<file path="src/rtl/rf_wb_if.sv">
// Writeback bus between the pipeline/multi-cycle unit (master) and the
// register-file writeback arbiter (slave).
interface rf_wb_if #(
    parameter int DATA_W = 32,
    parameter int ADDR_W = 5
);
    logic                   a_valid;
    logic [ADDR_W-1:0]      a_addr;
    logic [DATA_W-1:0]      a_data;
    logic                   b_valid;
    logic [ADDR_W-1:0]      b_addr;
    logic [DATA_W-1:0]      b_data;
    logic                   b_ready;
    logic                   regwrite;
    logic [ADDR_W-1:0]      writereg_addr;
    logic [DATA_W-1:0]      writedata;
    logic                   wb_src;
    logic [2**ADDR_W-1:0]   busy_vec;
    logic                   stall_req;

    modport master (
        output a_valid, a_addr, a_data, b_valid, b_addr, b_data,
        input  b_ready, regwrite, writereg_addr, writedata, wb_src, busy_vec, stall_req
    );

    modport slave (
        input  a_valid, a_addr, a_data, b_valid, b_addr, b_data,
        output b_ready, regwrite, writereg_addr, writedata, wb_src, busy_vec, stall_req
    );
endinterface

</file>
<file path="src/rtl/rf_wb_arbiter.sv">
// Register-file writeback arbiter: pipeline source A has priority over a FIFO of source-B writes.
// Define RF_WB_BYPASS_EN to write a B transfer in its own cycle when A is idle and the FIFO is empty.
module rf_wb_arbiter #(
    parameter int DATA_W     = 32,
    parameter int ADDR_W     = 5,
    parameter int Q_DEPTH    = 2,
    parameter int STARVE_LIM = 4
) (
    input  logic   clk,
    input  logic   rst,
    rf_wb_if.slave bus
);
    localparam int PTR_W = $clog2(Q_DEPTH);
    localparam int CNT_W = PTR_W + 1;
    localparam int AGE_W = $clog2(STARVE_LIM + 1);
    localparam int NREG  = 2 ** ADDR_W;

    logic [ADDR_W-1:0] mem_addr_q [Q_DEPTH];
    logic [ADDR_W-1:0] mem_addr_d [Q_DEPTH];
    logic [DATA_W-1:0] mem_data_q [Q_DEPTH];
    logic [DATA_W-1:0] mem_data_d [Q_DEPTH];
    logic [PTR_W-1:0]  wptr_q, wptr_d, rptr_q, rptr_d;
    logic [CNT_W-1:0]  count_q, count_d;
    logic [AGE_W-1:0]  age_q, age_d;
    logic              stall_q, stall_d;

    logic              a_act, q_empty, q_full, b_rdy, b_live, byp, push, pop;
    logic [PTR_W-1:0]  off;
    logic [NREG-1:0]   busy;

    // Request qualification: x0 targets count as idle (A) or as a discard (B).
    always_comb begin
        a_act   = bus.a_valid && (bus.a_addr != '0);
        q_empty = (count_q == '0);
        q_full  = (count_q == CNT_W'(Q_DEPTH));
        b_rdy   = !rst && !q_full;
        b_live  = bus.b_valid && b_rdy && (bus.b_addr != '0);
`ifdef RF_WB_BYPASS_EN
        byp     = b_live && !a_act && q_empty;
`else
        byp     = 1'b0;
`endif
        push    = b_live && !byp;
        pop     = !rst && !a_act && !q_empty;
    end

    always_comb begin
        mem_addr_d = mem_addr_q;
        mem_data_d = mem_data_q;
        wptr_d     = wptr_q;
        rptr_d     = rptr_q;
        count_d    = count_q;
        if (push) begin
            mem_addr_d[wptr_q] = bus.b_addr;
            mem_data_d[wptr_q] = bus.b_data;
            wptr_d             = wptr_q + PTR_W'(1);
        end
        if (pop) begin
            rptr_d = rptr_q + PTR_W'(1);
        end
        case ({push, pop})
            2'b10:   count_d = count_q + CNT_W'(1);
            2'b01:   count_d = count_q - CNT_W'(1);
            default: count_d = count_q;
        endcase

        // Age measures how long the current head has been blocked by A.
        if (pop || q_empty) begin
            age_d = '0;
        end else if (age_q == AGE_W'(STARVE_LIM)) begin
            age_d = age_q;
        end else begin
            age_d = age_q + AGE_W'(1);
        end

        // The head cannot change without a pop, so any pop while stalled retires the starved head.
        stall_d = stall_q;
        if (pop) begin
            stall_d = 1'b0;
        end else if (age_d == AGE_W'(STARVE_LIM)) begin
            stall_d = 1'b1;
        end

        if (rst) begin
            wptr_d  = '0;
            rptr_d  = '0;
            count_d = '0;
            age_d   = '0;
            stall_d = 1'b0;
        end
    end

    always_ff @(posedge clk) begin
        wptr_q     <= wptr_d;
        rptr_q     <= rptr_d;
        count_q    <= count_d;
        age_q      <= age_d;
        stall_q    <= stall_d;
        mem_addr_q <= mem_addr_d;
        mem_data_q <= mem_data_d;
    end

    // Busy bits come only from slots between read pointer and read pointer + count.
    always_comb begin
        busy = '0;
        off  = '0;
        for (int i = 0; i < Q_DEPTH; i++) begin
            off = PTR_W'(i) - rptr_q;
            if ({1'b0, off} < count_q) begin
                busy[mem_addr_q[i]] = 1'b1;
            end
        end
    end

    always_comb begin
        bus.regwrite      = 1'b0;
        bus.writereg_addr = '0;
        bus.writedata     = '0;
        bus.wb_src        = 1'b0;
        if (rst) begin
            bus.regwrite = 1'b0;
        end else if (a_act) begin
            bus.regwrite      = 1'b1;
            bus.writereg_addr = bus.a_addr;
            bus.writedata     = bus.a_data;
        end else if (!q_empty) begin
            bus.regwrite      = 1'b1;
            bus.writereg_addr = mem_addr_q[rptr_q];
            bus.writedata     = mem_data_q[rptr_q];
            bus.wb_src        = 1'b1;
        end else if (byp) begin
            bus.regwrite      = 1'b1;
            bus.writereg_addr = bus.b_addr;
            bus.writedata     = bus.b_data;
            bus.wb_src        = 1'b1;
        end
        bus.b_ready   = b_rdy;
        bus.busy_vec  = rst ? '0 : busy;
        bus.stall_req = stall_q;
    end
endmodule
</file>
<file path="src/flat_wrapper.sv">
// flat-port wrapper written by rule: the top's interface ports become plain ports
module rf_wb_arbiter_flat 
#(
    parameter int DATA_W     = 32,
    parameter int ADDR_W     = 5,
    parameter int Q_DEPTH    = 2,
    parameter int STARVE_LIM = 4
)
  (clk, rst, bus_a_valid, bus_a_addr, bus_a_data, bus_b_valid, bus_b_addr, bus_b_data, bus_b_ready, bus_regwrite, bus_writereg_addr, bus_writedata, bus_wb_src, bus_busy_vec, bus_stall_req);
  rf_wb_if #(.DATA_W(DATA_W), .ADDR_W(ADDR_W)) bus_i ();
  input  logic clk;
  input  logic rst;
  input wire logic [$bits(bus_i.a_valid)-1:0] bus_a_valid;
  input wire logic [$bits(bus_i.a_addr)-1:0] bus_a_addr;
  input wire logic [$bits(bus_i.a_data)-1:0] bus_a_data;
  input wire logic [$bits(bus_i.b_valid)-1:0] bus_b_valid;
  input wire logic [$bits(bus_i.b_addr)-1:0] bus_b_addr;
  input wire logic [$bits(bus_i.b_data)-1:0] bus_b_data;
  output wire logic [$bits(bus_i.b_ready)-1:0] bus_b_ready;
  output wire logic [$bits(bus_i.regwrite)-1:0] bus_regwrite;
  output wire logic [$bits(bus_i.writereg_addr)-1:0] bus_writereg_addr;
  output wire logic [$bits(bus_i.writedata)-1:0] bus_writedata;
  output wire logic [$bits(bus_i.wb_src)-1:0] bus_wb_src;
  output wire logic [$bits(bus_i.busy_vec)-1:0] bus_busy_vec;
  output wire logic [$bits(bus_i.stall_req)-1:0] bus_stall_req;
  assign bus_i.a_valid = bus_a_valid;
  assign bus_i.a_addr = bus_a_addr;
  assign bus_i.a_data = bus_a_data;
  assign bus_i.b_valid = bus_b_valid;
  assign bus_i.b_addr = bus_b_addr;
  assign bus_i.b_data = bus_b_data;
  assign bus_b_ready = bus_i.b_ready;
  assign bus_regwrite = bus_i.regwrite;
  assign bus_writereg_addr = bus_i.writereg_addr;
  assign bus_writedata = bus_i.writedata;
  assign bus_wb_src = bus_i.wb_src;
  assign bus_busy_vec = bus_i.busy_vec;
  assign bus_stall_req = bus_i.stall_req;
  rf_wb_arbiter #(.DATA_W(DATA_W), .ADDR_W(ADDR_W), .Q_DEPTH(Q_DEPTH), .STARVE_LIM(STARVE_LIM)) u_core (.clk(clk), .rst(rst), .bus(bus_i));
endmodule
</file>
<file path="config.mk">
export PLATFORM = ihp-sg13g2
export DESIGN_NAME = rf_wb_arbiter_flat
export DESIGN_NICKNAME = d
export VERILOG_FILES = /design/src/rtl/rf_wb_if.sv /design/src/rtl/rf_wb_arbiter.sv /design/src/flat_wrapper.sv
export SDC_FILE = /design/constraint.sdc
export NUM_CORES = 1
export LEC_CHECK = 0
export BUFFER_PORTS_ARGS = -buffer_cell sg13g2_buf_2
export CAP_MARGIN = 20
export CORE_ASPECT_RATIO = 1.25
export CORE_MARGIN = 22
export CORE_UTILIZATION = 45
export CTS_CLUSTER_DIAMETER = 40
export DETAILED_ROUTE_END_ITERATION = 7
export GPL_TIMING_DRIVEN = 0
export PLACE_DENSITY = 0.8
export SYNTH_ARGS = -nofsm -noshare
export SYNTH_HDL_FRONTEND = slang
export SYNTH_SLANG_ARGS = --single-unit
</file>
<file path="constraint.sdc">
create_clock -name clk -period 1.2 [get_ports clk]
set_input_delay 0.24 -clock clk [delete_from_list [all_inputs] [get_ports clk]]
set_output_delay 0.24 -clock clk [all_outputs]
set_load 0.05 [all_outputs]
</file>
After elaboration in Yosys (flattened, before gate mapping):

Cells that the tools add are included.
Widths: inputs -> output; s select.

* register bits after elaboration: 82
* input bits: 78

* bitwise gates (word level): 3
* equality and inequality tests: 5
* magnitude comparators: 9
* mux-type cells: 33
* add/subtract/negate cells: 7
* reductions and logical operators: 19

Operators with widths (count)
* $mux 32: 10
* $bwmux 64: 1
* $mux 5: 7
* $demux 32 s1: 1
* $or 32x32->32: 1
* $lt 5x6->1 const B: 2
* $bwmux 10: 1
* $demux 1 s5: 2
* $ge 5x1->1 const B: 2
* $reduce_bool 5->1: 2
* $logic_and 1x1->1: 9
* $mux 1: 7
* $eq 3x3->1 const B: 2
* $mux 3: 2
* $demux 5 s1: 1
* $eq 2x2->1 const B: 2
* $ge 2x2->1 const B: 2
* $logic_not 1->1: 4
* $lt 1x2->1: 2
* $not 1->2: 2
* $pmux 2 s2: 1
* $add 3x1->3 const B: 1
* $add 1x1->1 const B: 2
* $add 2x1->2 const B: 1
* 8 further kinds: 9

Logic depth before layout (Yosys ltp):

Gate-level depths: netlist (run 1).

* word-level depth: 8
* mapped depth: 8
* gate-level depth less buffers: 5

Worst setup path before layout (run 1):

No wires, ideal clock.

* path type: input-to-output
* start: input bus_a_addr[1]
* end: output bus_wb_src
* path slack: -274 ps
* stages: 5
* data arrival time: 1234 ps
* data required time: 960 ps
* path through: nor4_1 -> a21oi_1 -> buf_4 -> buf_2 -> nor3_1

* cells in the longest elaborated chain, start to end: 4

Ends and longest elaborated chain
* start: declaration: RTL line flat_wrapper.sv:14 `input wire logic [$bits(bus_i.a_addr)-1:0] bus_a_addr;`
* $reduce_bool 5->1: RTL line rf_wb_arbiter.sv:33 `a_act = bus.a_valid && (bus.a_addr != '0);`
* $logic_and 1x1->1: RTL line rf_wb_arbiter.sv:33
* $mux 1: RTL line rf_wb_arbiter.sv:122 `end else if (a_act) begin`
* $mux 1: RTL line rf_wb_arbiter.sv:120 `if (rst) begin`
* end: declaration: RTL line flat_wrapper.sv:23 `output wire logic [$bits(bus_i.wb_src)-1:0] bus_wb_src;`

No other way between the ends.

Final worst setup path (run 1):

* start: register u_core.rptr_q
* end: output bus_busy_vec[30]

* cells in the longest elaborated chain, start to end: 6
* elaborated cells between the ends (all ways): 8

Ends and longest elaborated chain
* start: declaration: RTL line rf_wb_arbiter.sv:22 `logic [PTR_W-1:0] wptr_q, wptr_d, rptr_q, rptr_d;`
* start signal: assignment: RTL line rf_wb_arbiter.sv:95 `rptr_q <= rptr_d;`
* $sub 1x1->1: RTL line rf_wb_arbiter.sv:108 `off = PTR_W'(i) - rptr_q;`
* $lt 1x2->1: RTL line rf_wb_arbiter.sv:109 `if ({1'b0, off} < count_q) begin`
* $mux 32: RTL line rf_wb_arbiter.sv:109
* $or 32x32->32 (no line)
* $mux 32 *: RTL line rf_wb_arbiter.sv:109
* $mux 32 *: RTL line rf_wb_arbiter.sv:138 `bus.busy_vec = rst ? '0 : busy;`
* end: declaration: RTL line flat_wrapper.sv:24 `output wire logic [$bits(bus_i.busy_vec)-1:0] bus_busy_vec;`

Every way passes the cells marked *; elsewhere a longest branch is shown, timed or not.

==> results.md, run 1 <==
* Status: finished with violations
* Failing checks: fanout limit, setup timing
* Core footprint at 19600 um2
* Initial antenna violation count at 0
* Area of the mapped netlist at 9100 um2
* Synth Area per Inst at 18.2 um2
* Final worst-path cycle share at 129%
* Placement Cell Area at 11700 um2
* Min Clock Period, post-route at 1550 ps
* Storage cell area at 4020 um2
* Setup violations, final at 122
* Synth warn at 1
* Worst EP required at 960 ps
* Final core utilization at 77.2%
* Synthesis-to-finish area growth at 66.5%
* Final ANT Viol Nets at 0
* Clk_skew at 5.31 ps
* Via count at 4996
* Internal power at 8.01 mW
* Initial Util at 46.4%
* Slew Limit Fails at 0
* Row cnt at 41
* Clock Sinks at 82
* Leakage power at 485 nW
* I/O Buffers at 149
* Synth Instances at 499
* Num ports at 151
* Via density at 6.06
* Die ar. at 34800 um2
* Placed cell count at 761
* P_sw at 2.27 mW
* Metal4 Track Usage GR at 0.536%
* Die height at 203 um
* Highest Clock Rate at 0.644 GHz
* Metal3 Resource Use GR at 12.5%
* Wirelength per Cell at 32.1 um
* Synth unique cells at 30
* Worst skew pair latency at 300 ps
* Clock H-tree levels at 4
* Crit path kind: register to output port
* GR Util Metal2 at 27.3%
* Root Buffer: buf_8
* GRT overflow at 0
* Max-slew headroom at 87.2%
* HPWL after detailed placement at 18500 um
* Post-route setup slack at -353 ps
* Min-Delay Path Class: input port to register
* Post-Layout Inst Area at 15200 um2
* Fin nets at 891
* Actual slew at the worst max-slew pin at 320 ps
* Endpoints failing hold at 0
* Initial DRT Pass Iterations at 4
* Max-cap violations at 0
* TritonCTS Buffers at 17
* Setup TNS at -24420 ps
* Power density over the cells at 678 nW/um2
* Fillers at 698
* Place WS at -727 ps
* Antenna fix cells at 0
* Logic pwr share at 24.0%
* Clk pin slew, worst setup/hold paths at 30 ps
* Max VDD drop at 16.7 mV
* Overall track demand over capacity in global routing at 9.66%
* Pin count of the biggest net entering global routing at 17
* DR iter-0 viols at 352
* Residual DRC at 0
* Crit path launch type: register
* Gr busiest metal: Metal2
* Tap Cells at 0
* Share of power burned in registers at 47.4%
* Switching share of power at 22.1%
* RSZ-0062 raised after global routing: yes
* Crit-path max FO at 8
* Vias in the first global route at 4860
* # hold bufs at CTS at 0
* Clk buf depth at 2
* Max-fanout violation count at 1
* GPL Wtd Cong at 0.588
* R2R setup slack at -100 ps
* WHS at 142 ps
* Commonest non-fill, non-tap cell in the layout: mux2_1
* Sequential element share of the synthesized area at 44.1%
* Area of the multi-input gates at 4690 um2
* Clock Power Share at 28.6%
* Chip width at 171 um
* Arrival time worst endpoint at 1310 ps
* Post-Layout Cell Count at 825
* Worst Setup End Kind: output port
* Commonest non-fill, non-tap cells in the layout: mux2_1, buf_8, buf_2, tiehi, dfrbpq_1
* First-pass GRT wire length at 37100 um
* CTS tree: done
* Proportion of layout cells with a drive suffix above 1 at 42.2%
* Routed WL at 26500 um
* #FFs+latches synth at 82
* Overall power at 10.3 mW
## cell type report
| type | instances | share of cell area [%] |
|---|---|---|
| Sequential cell | 82 | 26.5 |
| Clock buffer | 17 | 4.94 |
| Timing Repair Buffer | 218 | 26.1 |
| Tie cell | 82 | 3.93 |
| Multi-Input combinational cell | 360 | 30.9 |
| Clock inverter | 14 | 0.503 |
| Buffer | 40 | 6.64 |
| Inverter | 12 | 0.443 |
## cells in the mapped netlist
| cell | number | area share [%] |
|---|---|---|
| nor3_1 | 16 | 1.6 |
| and3_1 | 4 | 0.56 |
| buf_1 | 15 | 1.2 |
| nand2_1 | 43 | 3.4 |
| nand2_2 | 1 | 0.12 |
| nor2b_1 | 2 | 0.20 |
| buf_2 | 12 | 1.2 |
| nor3_2 | 6 | 1.1 |
| nand2b_1 | 2 | 0.20 |
| tiehi | 1 | 0.080 |
| a21oi_1 | 44 | 4.4 |
| buf_16 | 7 | 3.5 |
| inv_1 | 12 | 0.72 |
| xor2_1 | 2 | 0.32 |
| or2_1 | 1 | 0.10 |
| nand3_1 | 39 | 3.9 |
| a22oi_1 | 33 | 3.9 |
| buf_4 | 2 | 0.32 |
| nor2_1 | 39 | 3.1 |
| nor2_2 | 4 | 0.48 |
| buf_8 | 8 | 2.1 |
| nor4_1 | 4 | 0.48 |
| xnor2_1 | 2 | 0.32 |
| nor2b_2 | 1 | 0.14 |
| mux2_1 | 107 | 21 |
| a21o_1 | 1 | 0.14 |
| and2_1 | 1 | 0.10 |
| dfrbpq_1 | 82 | 44 |
| a21oi_2 | 2 | 0.32 |
| o21ai_1 | 6 | 0.60 |
## final timing paths
| path | cells past startpoint | from | endpoint |
|---|---|---|---|
| max | 8 | u_core.rptr_q | bus_busy_vec[30] |
| min | 2 | bus_b_data[10] | u_core.mem_data_q[42] |
| max reg2reg | 10 | u_core.count_q[0] | u_core.mem_addr_q[1] |
| min reg2reg | 2 | u_core.bus.stall_req | u_core.bus.stall_req |
## state kept, by name, indices dropped and copies added, names as in the netlist
signal,flops
u_core.mem_addr_q,10
u_core.rptr_q,1
u_core.mem_data_q,64
u_core.wptr_q,1
u_core.bus.stall_req,1
u_core.age_q,3
u_core.count_q,2
## power groups by stage
stage	logic (mW)	registers, mW	clock network, mW
floorplan	1.38	4.80	0
global placement	1.71	4.86	0
detailed placement	1.80	4.90	0
CTS	2.27	4.87	2.97
global route	2.60	4.93	3.09
finish	2.47	4.87	2.94
## worst max-delay path, stage by stage, from the launching register on
cell and delay (ps):
dfrbpq_1 190, buf_8 100, nor2b_2 50, o21ai_1 200, nor2_2 80, buf_8 100, a22oi_1 130, nor2_2 80
buf_8 100
## cells by family (layout without fill, tap and decap cells)
group	count (synthesis)	count (layout)	share of synthesized area (%)
simple gates	163	163	15.5
mux	107	107	21.3
compound gates	86	86	9.37
flops	82	82	44.1
buf+inv	56	301	8.99
xor+xnor	4	4	0.638
other cells	1	82	0.0797
## layer usage
layer	routed length, um	vias to the layer above
Metal2	14600	2308
Metal3	9730	277
Metal5	1	-
Metal1	-	2409
Metal4	2110	2
## timing repair
item                       in CTS  in global routing
setup buffers                  20                 18
pin swaps                      54                 42
gates resized for setup       260                 41
setup endpoints to repair     139                120
Note: power is estimated with default switching activity, not from simulation.
==> run 2: changes to the inputs <==
--- a/config.mk
+++ b/config.mk
@@ -13,6 +13,7 @@
 export CTS_CLUSTER_DIAMETER = 40
 export DETAILED_ROUTE_END_ITERATION = 7
 export GPL_TIMING_DRIVEN = 0
+export MAX_ROUTING_LAYER = Metal4
 export PLACE_DENSITY = 0.8
 export SYNTH_ARGS = -nofsm -noshare
 export SYNTH_HDL_FRONTEND = slang
==> run 2 against run 1 <==
Compared with the run above:
- the run still ends with fanout limit, setup timing unresolved
- largest cell class unchanged
- maximum frequency rose by 0.43%
- sequential power barely moved
- largest power group unchanged
- sequential cell count did not move
- highest routed layer is now Metal4
- clock skew barely moved
- critical path type unchanged
- routed wire length barely moved
- non-clock buffer count rose by 4
- count of clock-buffer cells in the layout did not move
- die area did not move
- core utilization rose by 0.37 points
- setup slack improved by 6.7 ps
==> results.md, run 2 (synthesis results as in run 1) <==
* Pin count of the biggest net entering global routing at 17 (unchanged)
* Crit path kind: register to output port
* R2R setup slack at -70 ps (+30 ps)
* Crit path launch type: register
* Setup TNS at -22920 ps (+1500 ps)
* R2R Path Start: u_core.count_q[0]
* Clk pin slew, worst setup/hold paths at 30 ps (about the same)
* DR WL Metal4 at 1870 um (-11%)
* TritonCTS Buffers at 17 (unchanged)
* WHS Path Cells at 2 (unchanged)
* Min-Delay Path Class: input port to register
* RSZ-0062 raised after global routing: yes
* Top Registers: u_core.mem_data_q (64), u_core.mem_addr_q (10), u_core.age_q (3)
* Crit-path max FO at 8 (unchanged)
* CTS tree: done
* Clk_skew at 5.38 ps (+0.0722 ps)
* Metal3 wire length at 9870 um (+1.4%)
* Root Buffer: buf_8
* Failing checks: fanout limit, setup timing
* GRT overflow at 0 (unchanged)
* Overall track demand over capacity in global routing at 13.3% (+3.7 points)
* Largest register FFs at 64 (unchanged)
* Antenna fix cells at 0 (unchanged)
* Max VDD drop at 16.7 mV (+0.20%)
* Via density at 5.98 (-1.2%)
* Fillers at 691 (-1.0%)
* Row cnt at 41 (unchanged)
* Clock H-tree levels at 4 (unchanged)
* Tap Cells at 0 (unchanged)
* Core footprint at 19600 um2 (unchanged)
* Die ar. at 34800 um2 (unchanged)
* DR iter-0 viols at 322 (-8.5%)
* Power density over the cells at 676 nW/um2 (-0.31%)
* Max-fanout violation count at 1 (unchanged)
* Max-cap violations at 0 (unchanged)
* Synthesis-to-finish area growth at 67.3%
* Initial Util at 46.4% (unchanged)
* Routed WL at 26500 um (about the same)
* Highest Clock Rate at 0.647 GHz (+0.43%)
* Die height at 203 um (unchanged)
* Reg with most FFs: u_core.mem_data_q
* Reg2reg path depth at 11 (+1)
* HPWL after detailed placement at 18500 um (unchanged)
* Fin nets at 895 (+0.45%)
* Slew Limit Fails at 0 (unchanged)
* Metal2 wire length at 14700 um (+0.61%)
* I/O Buffers at 149 (unchanged)
* Wirelength per Cell at 31.9 um (-0.55%)
* Worst Setup End Kind: output port
* Residual DRC at 0 (unchanged)
* Status: finished with violations
* Final worst-path cycle share at 129% (-0.56 points)
* End of the critical path: bus_writereg_addr[3]
* Worst EP required at 960 ps (about the same)
* CP startpoint: u_core.rptr_q
* First-pass GRT wire length at 37200 um (+0.49%)
* Max-slew headroom at 87.7% (+0.42 points)
* Clk buf depth at 2 (unchanged)
* Post-route setup slack at -346 ps (+6.69 ps)
* Vias in the first global route at 4890 (+0.62%)
* Endpoints failing hold at 0 (unchanged)
* Initial antenna violation count at 0 (unchanged)
* Clock Sinks at 82 (unchanged)
* Commonest non-fill, non-tap cells in the layout: buf_8, mux2_1, buf_2, tiehi, dfrbpq_1
* Chip width at 171 um (unchanged)
* Num ports at 151 (unchanged)
* Overall power at 10.3 mW (+0.17%)
* Min Clock Period, post-route at 1550 ps (-6.69 ps)
* Arrival time worst endpoint at 1310 ps (about the same)
* Proportion of layout cells with a drive suffix above 1 at 42.3% (+0.16 points)
* Via count at 4960 (-0.72%)
* Worst skew pair latency at 300 ps (about the same)
* Actual slew at the worst max-slew pin at 309 ps (-10.6 ps)
* Reg2reg end: u_core.mem_data_q[49]
* Initial DRT Pass Iterations at 4 (unchanged)
* Final ANT Viol Nets at 0 (unchanged)
* WHS at 141 ps (-0.987 ps)
* GPL Wtd Cong at 0.736 (+25%)
* Setup violations, final at 120 (-1.6%)
* Leakage power at 483 nW (-0.42%)
-- run 2: cell count changes in the layout (fill, tap and decap cells not counted) --
cell,before,now
buf_8,104,107
nand2_1,43,40
buf_1,30,34
buf_2,89,88
buf_4,4,2
nand2_2,1,4
-- run 2: critical path: stages, from the launching register on --
cell,delay (ps)
dfrbpq_1,180
buf_8,100
buf_8,80
buf_16,70
buf_16,70
o21ai_1,100
nand3_1,170
a21oi_2,110
buf_8,120
-- run 2: area by class of cell --
class                   count  area [um2]  area share (%)
plain buffers              40        1060            6.94
clock inverters            14        76.2           0.500
inverters                  12        67.1           0.441
multi-input cells         360        4700            30.8
flip-flops and latches     82        4020            26.4
tie cells                  82         595            3.91
clock buffers              17         749            4.92
repair buffers            222        3970            26.0
-- run 2: how the worst min path moves through the flow --
| stage | startpoint | to | slack (ps) |
|---|---|---|---|
| detailed placement | u_core.bus.stall_req | u_core.bus.stall_req | 290 |
| global placement | u_core.bus.stall_req | u_core.bus.stall_req | 280 |
| global route | bus_b_data[1] | u_core.mem_data_q[1] | 120 |
| CTS | bus_b_data[0] | u_core.mem_data_q[32] | 120 |
| finish | bus_b_data[10] | u_core.mem_data_q[42] | 140 |
| floorplan | u_core.mem_data_q[35] | u_core.mem_data_q[35] | 300 |
-- run 2: power by group --
group	internal (mW)	switching, mW
clock	2.03	0.916
combinational	1.38	1.10
sequential	4.61	0.259
total	8.03	2.27
-- run 2: stage by stage --
step / util, % / instance area (um2) / std cells / worst slack [ps]
after floorplan: - / 10100 / 580 / -70.8
after CTS: 74.4 / 14600 / 809 / -310
after global routing: 77.6 / 15200 / 829 / -437
after detailed placement: 59.4 / 11700 / 761 / -727
final: 77.6 / 15200 / 829 / -346
after global placement: 58.2 / 11400 / 729 / -263
-- run 2: metal layers --
metal / share of wire, % / vias to the layer above / track usage [%]
Metal4: 7.1 / 0 / 0.524
Metal3: 37 / 275 / 12.4
Metal5: 0 / - / -
Metal1: - / 2411 / -
Metal2: 56 / 2274 / 27.2
-- run 2: repair_timing --
| action | in CTS | in global routing |
|---|---|---|
| pin swaps | 54 | 50 |
| gates resized for setup | 260 | 47 |
| endpoints found under the hold margin | 0 | 0 |
| endpoints found under the setup margin | 139 | 120 |
| setup buffers | 20 | 21 |
| hold buffers | 0 | 0 |
